`src/rtl/shr_iter.sv`:
```
// ============================================================================
// shr_iter : multi-cycle logical/arithmetic right shifter, coarse + 1-bit steps
// Rev 1.0
// ============================================================================
`default_nettype none

module shr_iter #(
  parameter int WIDTH   = 32,
  parameter int SHAMT_W = 5,
  parameter int STEP    = 4
) (
  input  logic               clk_i,
  input  logic               rst_i,
  input  logic               in_valid_i,
  output logic               in_ready_o,
  input  logic [WIDTH-1:0]   a_i,
  input  logic [SHAMT_W-1:0] shamt_i,
  input  logic               arith_i,
  input  logic               flush_i,
  output logic               out_valid_o,
  input  logic               out_ready_i,
  output logic [WIDTH-1:0]   result_o,
  output logic               busy_o
);

  typedef enum logic [1:0] {
    IDLE  = 2'd0,
    SHIFT = 2'd1,
    DONE  = 2'd2
  } state_e;

  localparam logic [SHAMT_W-1:0] STEP_C = SHAMT_W'(STEP);
  localparam logic [SHAMT_W-1:0] ONE_C  = SHAMT_W'(1);

  state_e             state_q, state_d;
  logic [WIDTH-1:0]   data_q, data_d;
  logic [WIDTH-1:0]   result_q, result_d;
  logic [SHAMT_W-1:0] count_q, count_d;
  logic               fill_q, fill_d;

  always_ff @(posedge clk_i or posedge rst_i) begin
    if (rst_i) begin
      state_q  <= IDLE;
      data_q   <= '0;
      result_q <= '0;
      count_q  <= '0;
      fill_q   <= 1'b0;
    end else begin
      state_q  <= state_d;
      data_q   <= data_d;
      result_q <= result_d;
      count_q  <= count_d;
      fill_q   <= fill_d;
    end
  end

  always_comb begin
    state_d  = state_q;
    data_d   = data_q;
    result_d = result_q;
    count_d  = count_q;
    fill_d   = fill_q;
    case (state_q)
      IDLE: begin
        if (in_valid_i && !flush_i) begin
          data_d  = a_i;
          count_d = shamt_i;
          fill_d  = arith_i & a_i[WIDTH-1];
          if (shamt_i == '0) begin
            state_d  = DONE;
            result_d = a_i;
          end else begin
            state_d = SHIFT;
          end
        end
      end
      SHIFT: begin
        if (flush_i) begin
          state_d = IDLE;
        end else begin
          // Coarse steps first, then single bits for the remainder.
          if (count_q >= STEP_C) begin
            data_d  = {{STEP{fill_q}}, data_q[WIDTH-1:STEP]};
            count_d = count_q - STEP_C;
          end else begin
            data_d  = {fill_q, data_q[WIDTH-1:1]};
            count_d = count_q - ONE_C;
          end
          if (count_d == '0) begin
            state_d  = DONE;
            result_d = data_d;
          end
        end
      end
      DONE: begin
        if (flush_i || out_ready_i) begin
          state_d = IDLE;
        end
      end
      default: begin
        state_d = IDLE;
      end
    endcase
  end

  assign in_ready_o  = (state_q == IDLE);
  assign busy_o      = (state_q != IDLE);
  assign out_valid_o = (state_q == DONE);
  assign result_o    = result_q;

endmodule

`default_nettype wire
```
`config.mk`:
```
export PLATFORM = asap7
export DESIGN_NAME = shr_iter
export DESIGN_NICKNAME = d
export VERILOG_FILES = /design/src/rtl/shr_iter.sv
export SDC_FILE = /design/constraint.sdc
export NUM_CORES = 1
export LEC_CHECK = 0
export BUFFER_PORTS_ARGS = -buffer_cell BUFx2_ASAP7_75t_R
export CAP_MARGIN = 20
export CELL_PAD_IN_SITES_DETAIL_PLACEMENT = 1
export CELL_PAD_IN_SITES_GLOBAL_PLACEMENT = 1
export CORE_MARGIN = 0.75
export CORE_UTILIZATION = 46
export CORNER = BC
export DETAILED_ROUTE_END_ITERATION = 16
export GPL_TIMING_DRIVEN = 0
export HOLD_SLACK_MARGIN = 15.0
export MAX_ROUTING_LAYER = M5
export PLACE_DENSITY = 0.89
export SETUP_SLACK_MARGIN = 40.0
export SYNTH_ARGS = -nofsm -noshare
export SYNTH_HDL_FRONTEND = slang
export SYNTH_SLANG_ARGS = --single-unit
```
`constraint.sdc`:
```
# times in ps, capacitances in fF
create_clock -name clk_i -period 190 [get_ports clk_i]
set_input_delay 0 -clock clk_i [delete_from_list [all_inputs] [get_ports clk_i]]
set_output_delay 0 -clock clk_i [all_outputs]
set_load 2 [all_outputs]
```
Yosys cells after proc, flatten, opt, wreduce, memory -nomap -nowiden
Index checks and enable logic that the tools add are counted.

Register bits after elaboration: 72. Input port bits: 43. Output and inout port bits: 35. Word-level logic and storage cells: 50.

Add/sub/neg operators: 2. Order comparisons: 1. Equal/unequal tests: 8. Mux-type cells: 21. Bitwise gates (word level): 1. Reductions and logical operators: 12.

Operators with widths (count): $mux W32 (6); $pmux W32 S2 (2); $mux W31 (1); $mux W5 (5); $logic_not A5 Y1 (2); $mux W2 (5); $pmux W5 S2 (1); $ne A2 B1 Y1 const B (3); $pmux W2 S3 (1); $reduce_and A3 Y1 (2); $ge A5 B3 Y1 const B (1); $reduce_and A5 Y1 (1); $sub A5 B1 Y5 const B (1); $sub A5 B3 Y5 const B (1); $ne A2 B2 Y1 const B (2); $reduce_bool A2 Y1 (2); $ne A3 B3 Y1 const B (1); $eq A2 B1 Y1 const B (1); $eq A2 B2 Y1 const B (1); $logic_not A2 Y1 (1); $reduce_and A2 Y1 (1); $and A1 B1 Y1 (1); $logic_and A1 B1 Y1 (1); $logic_not A1 Y1 (1); $logic_or A1 B1 Y1 (1).

Depth between registers and ports, before layout
Gate-level depths: netlist of run 1.

Word-level depth: 8. Gate-level depth with buffers: 6. Gate-level depth less buffers: 4.

Worst setup path before layout of run 1
OpenSTA, ideal clock, no wires.

Path kind: flip-flop to flip-flop. From: register state_q[1]. To: register result_q[0], in the netlist result_o[0]. Setup time: 14.7 ps. Arrival time: 163.1 ps. Required time: 175.3 ps. Path slack: 12.3 ps. Cell stages (with the launch flop): 6. Path buffers: 2. Period minus slack after synthesis: 177.7 ps. Path through: DFFASRHQNx1 -> BUFx2 -> AND4x1 -> BUFx2 -> AO221x1 -> OA21x2.

Word-level cells in the longest chain between the ends: 3. Elaborated cells on any way between the ends: 9. Those cells by class: 5 x eq/ne; 1 x mux; 3 x reduce/logical.

RTL lines: start: declaration (RTL line 35) `state_e state_q, state_d;`; start signal: assignment (RTL line 49) `state_q <= state_d;`; $eq A2 B1 Y1 / $logic_not A2 Y1 (equally long branches) (RTL line 63) `case (state_q)`; $ne A2 B2 Y1 (no line), or another cell as far along; $reduce_and A5 Y1 (no line); end signal: assignment (RTL line 51) `result_q <= result_d;`; end: declaration (RTL line 37) `logic [WIDTH-1:0] result_q, result_d;`.

Parallel ways exist; a longest one is shown, timed or not. A chain may end at the register's enable or synchronous reset.

Final worst setup path of run 1
From: register count_q[2]. To: register result_q[16], in the netlist result_o[16].

Word-level cells in the longest chain between the ends: 7. Elaborated cells on any way between the ends: 13. Those cells by class: 2 x add/sub; 1 x order compare; 1 x eq/ne; 7 x mux; 2 x reduce/logical.

RTL lines: start: declaration (RTL line 38) `logic [SHAMT_W-1:0] count_q, count_d;`; start signal: assignment (RTL line 52) `count_q <= count_d;`; $sub A5 B1 Y5, or another cell as far along (RTL line 87) `count_d = count_q - ONE_C;`; $mux W5 (RTL line 82) `if (count_q >= STEP_C) begin`; $mux W5 (RTL line 78) `if (flush_i) begin`; $mux W5 (RTL line 63); $logic_not A5 Y1 (RTL line 89) `if (count_d == '0) begin`; $ne A2 B2 Y1 (no line); $reduce_and A5 Y1 (no line).

Parallel ways exist; a longest one is shown, timed or not. The select of a mux whose other input is x is not followed.

==> key figures, run 1 <==
Floorplanning
  – Die Width: about 13 um
  – Core ar.: ~130 sq um
  – Row count: 42
  – Boundary pin count: 78
  – Starting Density: roughly 47%
  – DIE AREA: 172.3 sq um
  – Die Ht: about 13 um

Critical path
  – CP max FO: 6
  – Startpoint types: register
  – Worst Path Arrival: about 230 ps
  – Crit Path Class: reg2reg
  – Worst Path Required: between 200 and 250 ps
  – Worst Setup End Kind: register

Drt
  – Routed WL: ~2.6 mm
  – Residual DRC: 0
  – Via count: roughly 7000
  – Via density: just under 8
  – Drt first pass iters: 4
  – Initial drt markers: between 200 and 250
  – WL per Instance: approximately 3.0 um
  – Antenna-violating nets left: 0

Cells and area
  – Final Non-Filler Cells: 880
  – Multi-input logic area: 29.12 sq um
  – Proportion of layout cells with a drive suffix above 1: between 50% and 60%
  – Register area: 26.91 sq um
  – Post-Route Utilization: 71.84%
  – Antenna Cells: 0
  – Final-layout fill cell count: 1083
  – Nets@finish: about 830
  – P&R area growth vs syn: 52.06%

Power and ir drop
  – Leak: between 0.05 and 0.06 uW
  – Max rail drop VDD: 0.01581 V
  – Combinational Power Share: between 60% and 70%
  – Net Sw Frac: approximately two fifths
  – PwrDens: slightly above 50000 nW/um^2
  – Clock network power share: between 10% and 20%
  – Design Power: 4767 uW
  – NetSw: around 1900 uW
  – Pint: 2889 uW
  – Sequential fraction of design power: around a quarter

STA
  – Setup_tns: -272.3 ps
  – Setup repair after global routing missed its margin: true
  – Final Setup Violations: 43
  – Final min period: around 200 ps
  – Tightest Pin Transition: around 58 ps
  – Final Max Slew Viols: 0
  – Slew headroom: about four fifths
  – Period utilisation layout: 105.2%
  – Worst Setup Slack, final: -9.844 ps
  – Setup Skew: ~4.2 ps
  – Fmax: 5004 MHz
  – Hold Vio Cnt, Final: 0

Clocking
  – Root Driver: BUFx4
  – CTS buffer count: 9
  – Longest Clk Path Bufs: 2
  – Clock Latency Late Sink: ~49 ps
  – CTS clk-pin slew, worst paths: roughly 19 ps
  – CTS tree: built
  – Clock net sink count: 71
  – H-tree levels: 3

Status
  – Outcome: complete, but fails checks
  – Failing checks: setup timing

Place
  – Gpl congestion: 0.6562
  – I/O Buffers: slightly below 80
  – Placed Cells: between 600 and 700
  – DP Wirelength: approximately 1.2 mm
  – Setup slack at placement: between 0.15 and 0.2 ps

Synthesis
  – Yosys warnings: 1
  – Post-synthesis register bit count: 71
  – Cell Area, Synth: just over 60 sq um
  – Top cell type's share of synthesized area: ~43%
  – Cell variety after synth: 28
  – Cells after Synth: 450
  – Ys flop type: DFFASRHQNx1
  – Cell taking the most area after synthesis: DFFASRHQNx1
  – Post-synth ARST share: 100.0%
  – Avg Inst Size Synth: 0.1382 sq um
  – Sequential cell area fraction in the yosys report: a little over two fifths
  – Synth area leaders: DFFASRHQNx1, AO221x1, OA21x2, NAND2x1, INVx1

GRT
  – Vias in the first global route: about 6100
  – GRT Total Usage: about a fifth
  – Grt ovf: 0
  – First-pass GRT wire length: roughly 3.4 mm
  – Largest net degree at the start of global routing: 31

Worst hold path
  – Hold/Removal Path Class: in2reg

Run
  – Max-cap violations: 0
-- flip-flops by register name (all words and copies together), names as in the netlist --
signal	flops
result_o	32
data_q	31
count_q	5
fill_q	1
state_q	2
-- synthesized netlist by cell type, drive strengths merged (2+ instances only) --
master and n:
OR3 2, OAI21 2, INV 75, AO21 9, AND4 32, OA211 6, BUF 46, AND3 21
AO221 61, DFFASRHQN 71, OR4 6, OA21 65, AND2 2, NAND2 38, AOI21 2, AO22 3
-- cell type report --
cell class	instances	share of cell area (%)
multi-input combinational	257	30.78
tap	84	2.590
buffer	46	5.781
clock buffer	16	2.451
timing repair buffer	260	23.06
inverter	75	3.592
sequential	71	28.46
tie	71	3.283
-- timing repair --
item	CTS	global route
pin swaps	11	17
hold endpoints to repair	122	0
setup buffers	22	12
setup endpoints to repair	73	74
gates cloned	7	3
resized for setup	61	28
hold buffers	137	0
-- power by group through the flow --
stage | clock network (uW) | registers [uW] | logic, uW
3_5_place_dp | 0 | 1200 | 2320
2_1_floorplan | 0 | 1180 | 1910
6_report | 530 | 1200 | 3040
3_3_place_gp | 0 | 1200 | 2280
4_1_cts | 517 | 1180 | 2690
5_1_grt | 540 | 1210 | 3080
-- path summary, 6_finish.rpt --
path	startpoint	end	slack, ps	cells after the start
worst min-delay path	a_i[19]	result_o[19]$_DFFE_PP0P_	21	6
worst max register to register	count_q[2]$_DFFE_PP0P_	result_o[16]$_DFFE_PP0P_	-10	7
max in group asynchronous	rst_i	data_q[3]$_DFFE_PP0P_	97	9
worst min register to register	data_q[19]$_DFFE_PP0P_	data_q[19]$_DFFE_PP0P_	50	2
worst max-delay path	count_q[2]$_DFFE_PP0P_	result_o[16]$_DFFE_PP0P_	-10	7
min in group asynchronous	rst_i	result_o[22]$_DFFE_PP0P_	22	7
-- kinds of logic after synthesis --
family	synth area share [%]
other cells	0.07032
compound gates	29.82
flops	43.27
simple gates	15.66
xor+xnor	0.2813
buf+inv	10.90
-- critical path, cell delays in order, from the launching register on --
cell,delay [ps]
DFFASRHQNx1,46
BUFx6f,18
XOR2x1,17
AND4x2,23
AOI22x1,24
BUFx3,22
BUFx6f,14
OA21x2,17
-- per-layer routing --
layer	wire length [um]	vias to the layer above	global-route usage (%)
M1	-	2227	-
M2	779	3765	32.45
M3	1458	737	36.45
M4	323	122	2.579
M5	77	0	3.494
M6	0	0	-
M7	0	-	-
-- through the flow --
stage	instance area, sq um	hold slack [ps]
detailed placement	74.96	11.47
floorplan	66.24	3.345
global route	94.58	20.87
global placement	74.30	18.55
finish	94.58	21.08
CTS	92.09	18.54
-- cells in the final DEF, fill, tap and decap left out, types with 4 or more instances in the layout --
master       synthesis  final
AND3x1              21     19
AND4x1              31     30
AO21x1               9      9
AO221x1             61     61
BUFx12f              0      6
BUFx2               38    226
BUFx3                8     31
BUFx4                0     10
BUFx6f               0     38
BUFx8                0      4
DFFASRHQNx1         71     71
INVx1               74     71
NAND2x1             38     34
NAND2x2              0      4
OA211x2              6      6
OA21x2              65     65
OR4x1                6      6
TIEHIx1              1     71
No activity file was read; power rests on OpenSTA's default activity.
==> inputs of run 2 (changes only) <==
Settings changed: CELL_PAD_IN_SITES_DETAIL_PLACEMENT 1 to not set, CELL_PAD_IN_SITES_GLOBAL_PLACEMENT 1 to not set, CORE_UTILIZATION 46 to 55, PLACE_DENSITY 0.89 to 0.8.
==> run 2 against run 1 <==
  * The run still ends with setup timing unresolved
  * Die area fell by 15%
  * Register-to-register slack gained 5 ps
  * Maximum frequency grew 2.4%
  * Global-route usage decreased by 0.65 points
  * Worst hold slack improved by 0.85 ps
  * Via count is 7.7% lower
  * Core utilization rose by 10 points
  * Critical path depth unchanged
  * Flip-flop and latch count is the same
==> key figures, run 2 (synthesized netlist as in run 1, its figures left out) <==
Drt
  – WL per Instance: around 2.2 um
  – Residual DRC: 0
  – DRT M2 WL: around 570 um
  – Routed WL: ~1.9 mm
  – Highest routing layer actually used: M5
  – Initial drt markers: between 200 and 300
  – Antenna-violating nets left: 0
  – M3 wire len: approximately 990 um
  – Via density: roughly 7.3
  – Routed M4 length: between 200 and 300 um
  – Via count: between 6000 and 7000
  – Drt first pass iters: 6

Critical path
  – WP depth: 7
  – RR Startpoint: count_q[2]$_DFFE_PP0P_
  – Crit path buf inv count: 3
  – Crit Reg-Reg Endpoint: result_o[1]$_DFFE_PP0P_
  – Delay-heaviest family, CP: buffers and inverters
  – Worst reg-to-reg path cell count: 7
  – Worst Setup End Kind: register
  – Worst path most repeated cell: BUFx6f
  – Max incr delay on CP: 46 ps
  – Slowest CP cell: DFFASRHQNx1
  – Crit-path cells: BUFx6f -> XOR2x1 -> AND4x2 -> AOI22x1 -> BUFx6f -> BUFx6f -> OA21x2
  – R2r setup slk: -5 ps
  – Startpoint types: register
  – CP max FO: 7
  – Worst Path Arrival: roughly 240 ps
  – Crit Path Class: reg2reg
  – Worst Path Required: about 230 ps

STA
  – Slew headroom: between 60 and 70%
  – Final Setup Violations: 30
  – Hold Vio Cnt, Final: 0
  – Tightest Pin Transition: between 100 and 150 ps
  – Setup repair after global routing missed its margin: true
  – Fmax: between 5000 and 6000 MHz
  – Worst Setup Slack, final: -5.101 ps
  – Final Max Slew Viols: 0
  – Period utilisation layout: 102.7%
  – Final min period: around 200 ps
  – Setup Skew: roughly 4.5 ps
  – Setup_tns: -74.72 ps

Cells and area
  – Most common cell after layout, fill and taps aside: BUFx2
  – Nets@finish: a little over 800
  – Proportion of layout cells with a drive suffix above 1: 50.89%
  – Antenna Cells: 0
  – Most frequent cells in the layout: BUFx2, INVx1, DFFASRHQNx1, TIEHIx1, OA21x2
  – Largest register FFs: 32
  – P&R area growth vs syn: 47.45%
  – Final Non-Filler Cells: around 860

Floorplanning
  – Boundary pin count: roughly 80
  – Starting Density: 55.81%
  – Die Ht: approximately 12 um
  – Row count: 39
  – Core ar.: approximately 110 sq um
  – DIE AREA: approximately 150 sq um
  – Die Width: ~12 um

Clocking
  – Root Driver: BUFx2
  – H-tree levels: 3
  – Longest Clk Path Bufs: 2
  – CTS tree: built
  – CTS clk-pin slew, worst paths: 27 ps
  – CTS buffer count: 9
  – Clock Latency Late Sink: approximately 47 ps
  – Clock net sink count: 71

Status
  – Outcome: complete, but fails checks
  – Failing checks: setup timing

GRT
  – Largest net degree at the start of global routing: 39
  – First-pass GRT wire length: between 2 and 3 mm
  – GRT Total Usage: 19.69%
  – Grt ovf: 0
  – Vias in the first global route: between 5000 and 6000

Place
  – Gpl congestion: 0.6183
  – DP Wirelength: around 1.1 mm
  – Placed Cells: 676
  – I/O Buffers: 77

Worst hold path
  – Hold/Removal Path Class: in2reg
  – Hold Crit Start: a_i[2]
  – Hold Path Stages: 6
  – Hold endpoint: data_q[2]$_DFFE_PP0P_

Power and ir drop
  – PwrDens: roughly 48000 nW/um^2
  – Max rail drop VDD: around 0.018 V
  – Leak: between 0.04 and 0.05 uW

Run
  – Max-cap violations: 0
run 2: layout make-up:
cell class / instances / area [sq um]
multi-input cells: 257 / 28.93
flip-flops and latches: 71 / 26.91
fillers: 464 / 19.74
repair buffers: 250 / 19.64
plain buffers: 46 / 5.701
inverters: 75 / 3.397
tie cells: 71 / 3.106
well taps: 78 / 2.274
clock buffers: 15 / 1.677
clock inverters: 1 / 0.07290
run 2: worst max-delay path by stage:
stage                                           to  slack, ps                    from
after floorplan           result_o[29]$_DFFE_PP0P_         16  count_q[2]$_DFFE_PP0P_
after global placement    result_o[13]$_DFFE_PP0P_          2  state_q[1]$_DFFE_PP0P_
after detailed placement   result_o[9]$_DFFE_PP0P_        0.3  state_q[1]$_DFFE_PP0P_
after CTS                  result_o[1]$_DFFE_PP0P_        0.8  count_q[2]$_DFFE_PP0P_
after global routing       result_o[1]$_DFFE_PP0P_         -5  count_q[2]$_DFFE_PP0P_
final                      result_o[1]$_DFFE_PP0P_         -5  count_q[2]$_DFFE_PP0P_
run 2: report_power, final:
part | leakage [uW] | internal [uW] | switching [uW]
clock | 0.00136 | 209 | 203
sequential | 0.00854 | 1020 | 174
combinational | 0.0384 | 1450 | 1320
run 2: routing by layer:
metal  global-route usage, %  up-vias
M1                         -     2207
M7                         -        -
M5                     4.206        0
M4                     3.307       83
M3                     33.63      710
M2                     32.18     3325
M6                         -        0
run 2: repair_timing:
action	4_1_cts	5_1_grt
hold endpoints to repair	104	0
pin swaps	9	15
hold buffers	138	0
gates resized for setup	38	39
setup endpoints to repair	73	74
setup buffers	20	6
cloned	4	4
run 2: metrics by stage:
stage                     hold slack, ps  util (%)  instance area (sq um)  total power, uW  setup slack (ps)
after floorplan                    3.345         -                  66.24             3092             15.61
after global placement             18.03     66.51                  74.12             3477             1.629
after detailed placement           18.27     66.81                  74.46             3499            0.3344
after CTS                          18.97     80.31                  89.51             4161            0.8154
after global routing               18.49     82.29                  91.71             4473            -5.133
final                              21.93     82.29                  91.71             4364            -5.101
run 2: worst reg2reg max path, stage by stage (launching register included):
cell         delay [ps]
DFFASRHQNx1          46
BUFx6f               17
XOR2x1               16
AND4x2               41
AOI22x1              15
BUFx6f               19
BUFx6f               17
OA21x2               19
==> inputs of run 3 (changes only) <==
Settings changed: CORE_ASPECT_RATIO set to 0.6, REMOVE_ABC_BUFFERS set to 1, TNS_END_PERCENT set to 30.
==> run 3 against run 2 <==
  * The run still ends with setup timing unresolved
  * Clock power rose by 8.0%
  * Setup slack improved by 2.1 ps
  * Largest cell class unchanged
  * Die area rose by 0.71%
  * Critical path type unchanged
  * Clock skew fell by 1.6 ps
  * Sequential share of layout area rose by 0.20 points
  * Power rose by 2.5%
  * Global-route usage rose by 0.20 points
  * First-iteration DRC count fell by 0.69%
  * Non-clock buffer count fell by 38
  * Combinational power rose by 3%
==> key figures, run 3 (synthesized netlist as in run 1, its figures left out) <==
Status
  – Outcome: complete, but fails checks
  – Failing checks: setup timing

Drt
  – Via density: around 8
  – Routed WL: around 2.1 mm
  – Antenna-violating nets left: 0
  – DRT M2 WL: roughly 620 um
  – Drt first pass iters: 4
  – WL per Instance: 2.543 um
  – Initial drt markers: between 200 and 300
  – Via count: between 6000 and 7000
  – Highest routing layer actually used: M5
  – Residual DRC: 0
  – Routed M4 length: 427 um
  – M3 wire len: 992 um

Power and ir drop
  – Design Power: between 4000 and 5000 uW
  – PwrDens: a little under 50000 nW/um^2
  – Max rail drop VDD: around 0.014 V
  – Leak: ~0.046 uW

Critical path
  – Worst reg-to-reg path cell count: 5
  – Worst Path Required: about 220 ps
  – Crit-path cells: BUFx3 -> AND4x2 -> BUFx6f -> AO221x1 -> OA21x2
  – Worst Path Arrival: about 230 ps
  – Slowest CP cell: DFFASRHQNx1
  – WP depth: 5
  – RR Startpoint: state_q[1]$_DFFE_PP0P_
  – Startpoint types: register
  – Crit Path Class: reg2reg
  – CP max FO: 8
  – R2r setup slk: -3 ps
  – Worst Setup End Kind: register
  – CP Launch Point: state_q[1]$_DFFE_PP0P_
  – Crit Reg-Reg Endpoint: result_o[18]$_DFFE_PP0P_
  – Crit path to: result_o[18]$_DFFE_PP0P_
  – Crit path buf inv count: 2
  – Delay-heaviest family, CP: flip-flops
  – Max incr delay on CP: 50 ps

STA
  – Tightest Pin Transition: roughly 190 ps
  – Setup repair after global routing missed its margin: true
  – Final min period: 193.0 ps
  – Hold Vio Cnt, Final: 0
  – Slew headroom: 40.02%
  – Final Max Slew Viols: 0
  – Worst Setup Slack, final: -3.030 ps
  – Setup Skew: 2.912 ps
  – Final hold slack: 15.50 ps
  – Final Setup Violations: 21
  – Fmax: between 5000 and 6000 MHz
  – Period utilisation layout: 101.6%

Cells and area
  – Most frequent cells in the layout: BUFx2, INVx1, DFFASRHQNx1, TIEHIx1, OA21x2
  – Nets@finish: 807
  – Largest register FFs: 32
  – Most common cell after layout, fill and taps aside: BUFx2
  – Proportion of layout cells with a drive suffix above 1: around 49%
  – Final Non-Filler Cells: 829
  – P&R area growth vs syn: 46.46%
  – Final-layout fill cell count: 456
  – Post-Route Utilization: between 80% and 90%
  – Antenna Cells: 0

Place
  – Placed Cells: between 600 and 700
  – DP Wirelength: 880.3 um
  – Gpl congestion: about 0.59
  – I/O Buffers: 77

Clocking
  – Longest Clk Path Bufs: 2
  – Root Driver: BUFx4
  – Clock Latency Late Sink: roughly 48 ps
  – CTS buffer count: 9
  – CTS tree: built
  – H-tree levels: 3
  – CTS clk-pin slew, worst paths: 18 ps
  – Clock net sink count: 71

GRT
  – Grt ovf: 0
  – Largest net degree at the start of global routing: between 40 and 50
  – GRT Total Usage: about a fifth
  – Vias in the first global route: between 5000 and 6000
  – First-pass GRT wire length: around 2.9 mm

Floorplanning
  – Row count: 30
  – Die Width: 15.23 um
  – Starting Density: 55.98%
  – Boundary pin count: just under 80
  – Core ar.: approximately 110 sq um
  – DIE AREA: 148.3 sq um
  – Die Ht: a little under 10 um

Run
  – Max-cap violations: 0

Worst hold path
  – Hold/Removal Path Class: in2async
-- run 3: cell types whose count changed in the layout (fill, tap and decap cells not counted), moves of 3 or more --
cell     change
AND3x4       +5
AO211x2      +3
BUFx12f      -3
BUFx2       -25
BUFx3       -13
BUFx4        +9
BUFx6f       -8
INVx3        +3
NAND2x1      +3
-- run 3: area by class of cell --
type	instances	area [sq um]	area share, %
Sequential cell	71	26.91	29.55
Tap cell	60	1.750	1.921
Timing Repair inverter	4	0.4374	0.4802
Clock buffer	12	1.618	1.777
Tie cell	71	3.106	3.409
Clock inverter	4	0.2916	0.3201
Inverter	75	3.601	3.953
Timing Repair Buffer	258	21.43	23.53
Multi-Input combinational cell	274	31.94	35.07
-- run 3: power breakdown --
part / switching, uW / leakage [uW] / internal (uW) / total, uW
sequential: 170 / 0.00854 / 1020 / 1190
combinational: 1470 / 0.0360 / 1370 / 2840
clock: 216 / 0.00157 / 230 / 445
total: 1850 / 0.0461 / 2620 / 4470
-- run 3: tightest hold or removal path: stages --
cell and delay [ps]:
BUFx2 11, BUFx2 12, BUFx2 12, BUFx2 12, BUFx2 13, INVx2 7
BUFx16f 17
-- run 3: worst min-delay path by stage --
stage / slack, ps / start / depth (start not counted) / endpoint
after detailed placement: 19 / shamt_i[3] / 3 / count_q[3]$_DFFE_PP0P_
final: 16 / rst_i / 7 / result_o[22]$_DFFE_PP0P_
after global placement: 18 / shamt_i[3] / 3 / count_q[3]$_DFFE_PP0P_
after global routing: 16 / rst_i / 7 / result_o[22]$_DFFE_PP0P_
after floorplan: 4 / shamt_i[3] / 2 / count_q[3]$_DFFE_PP0P_
after CTS: 16 / rst_i / 7 / result_o[22]$_DFFE_PP0P_
-- run 3: per-stage QoR --
step / setup WS [ps] / TNS [ps] / cell area (sq um)
finish: -3.030 / -20.99 / 91.10
global route: -4.638 / -83.12 / 91.10
CTS: 1.054 / 0 / 87.17
detailed placement: -182.0 / -9760 / 69.98
global placement: -231.3 / -14370 / 69.15
floorplan: -154.2 / -9917 / 61.79
-- run 3: per-layer routing --
| metal | GRT usage, % | vias to the layer above |
|---|---|---|
| M7 | - | - |
| M3 | 30.27 | 883 |
| M5 | 2.860 | 0 |
| M6 | - | 0 |
| M1 | - | 2205 |
| M2 | 36.66 | 3406 |
| M4 | 4.976 | 110 |
-- run 3: timing repair --
item,CTS,global route
hold buffers,135,0
gates cloned,12,13
resized for setup,19,25
endpoints found under the hold margin,101,0
setup endpoints to repair,74,74
pin swaps,10,16
setup buffers,27,12
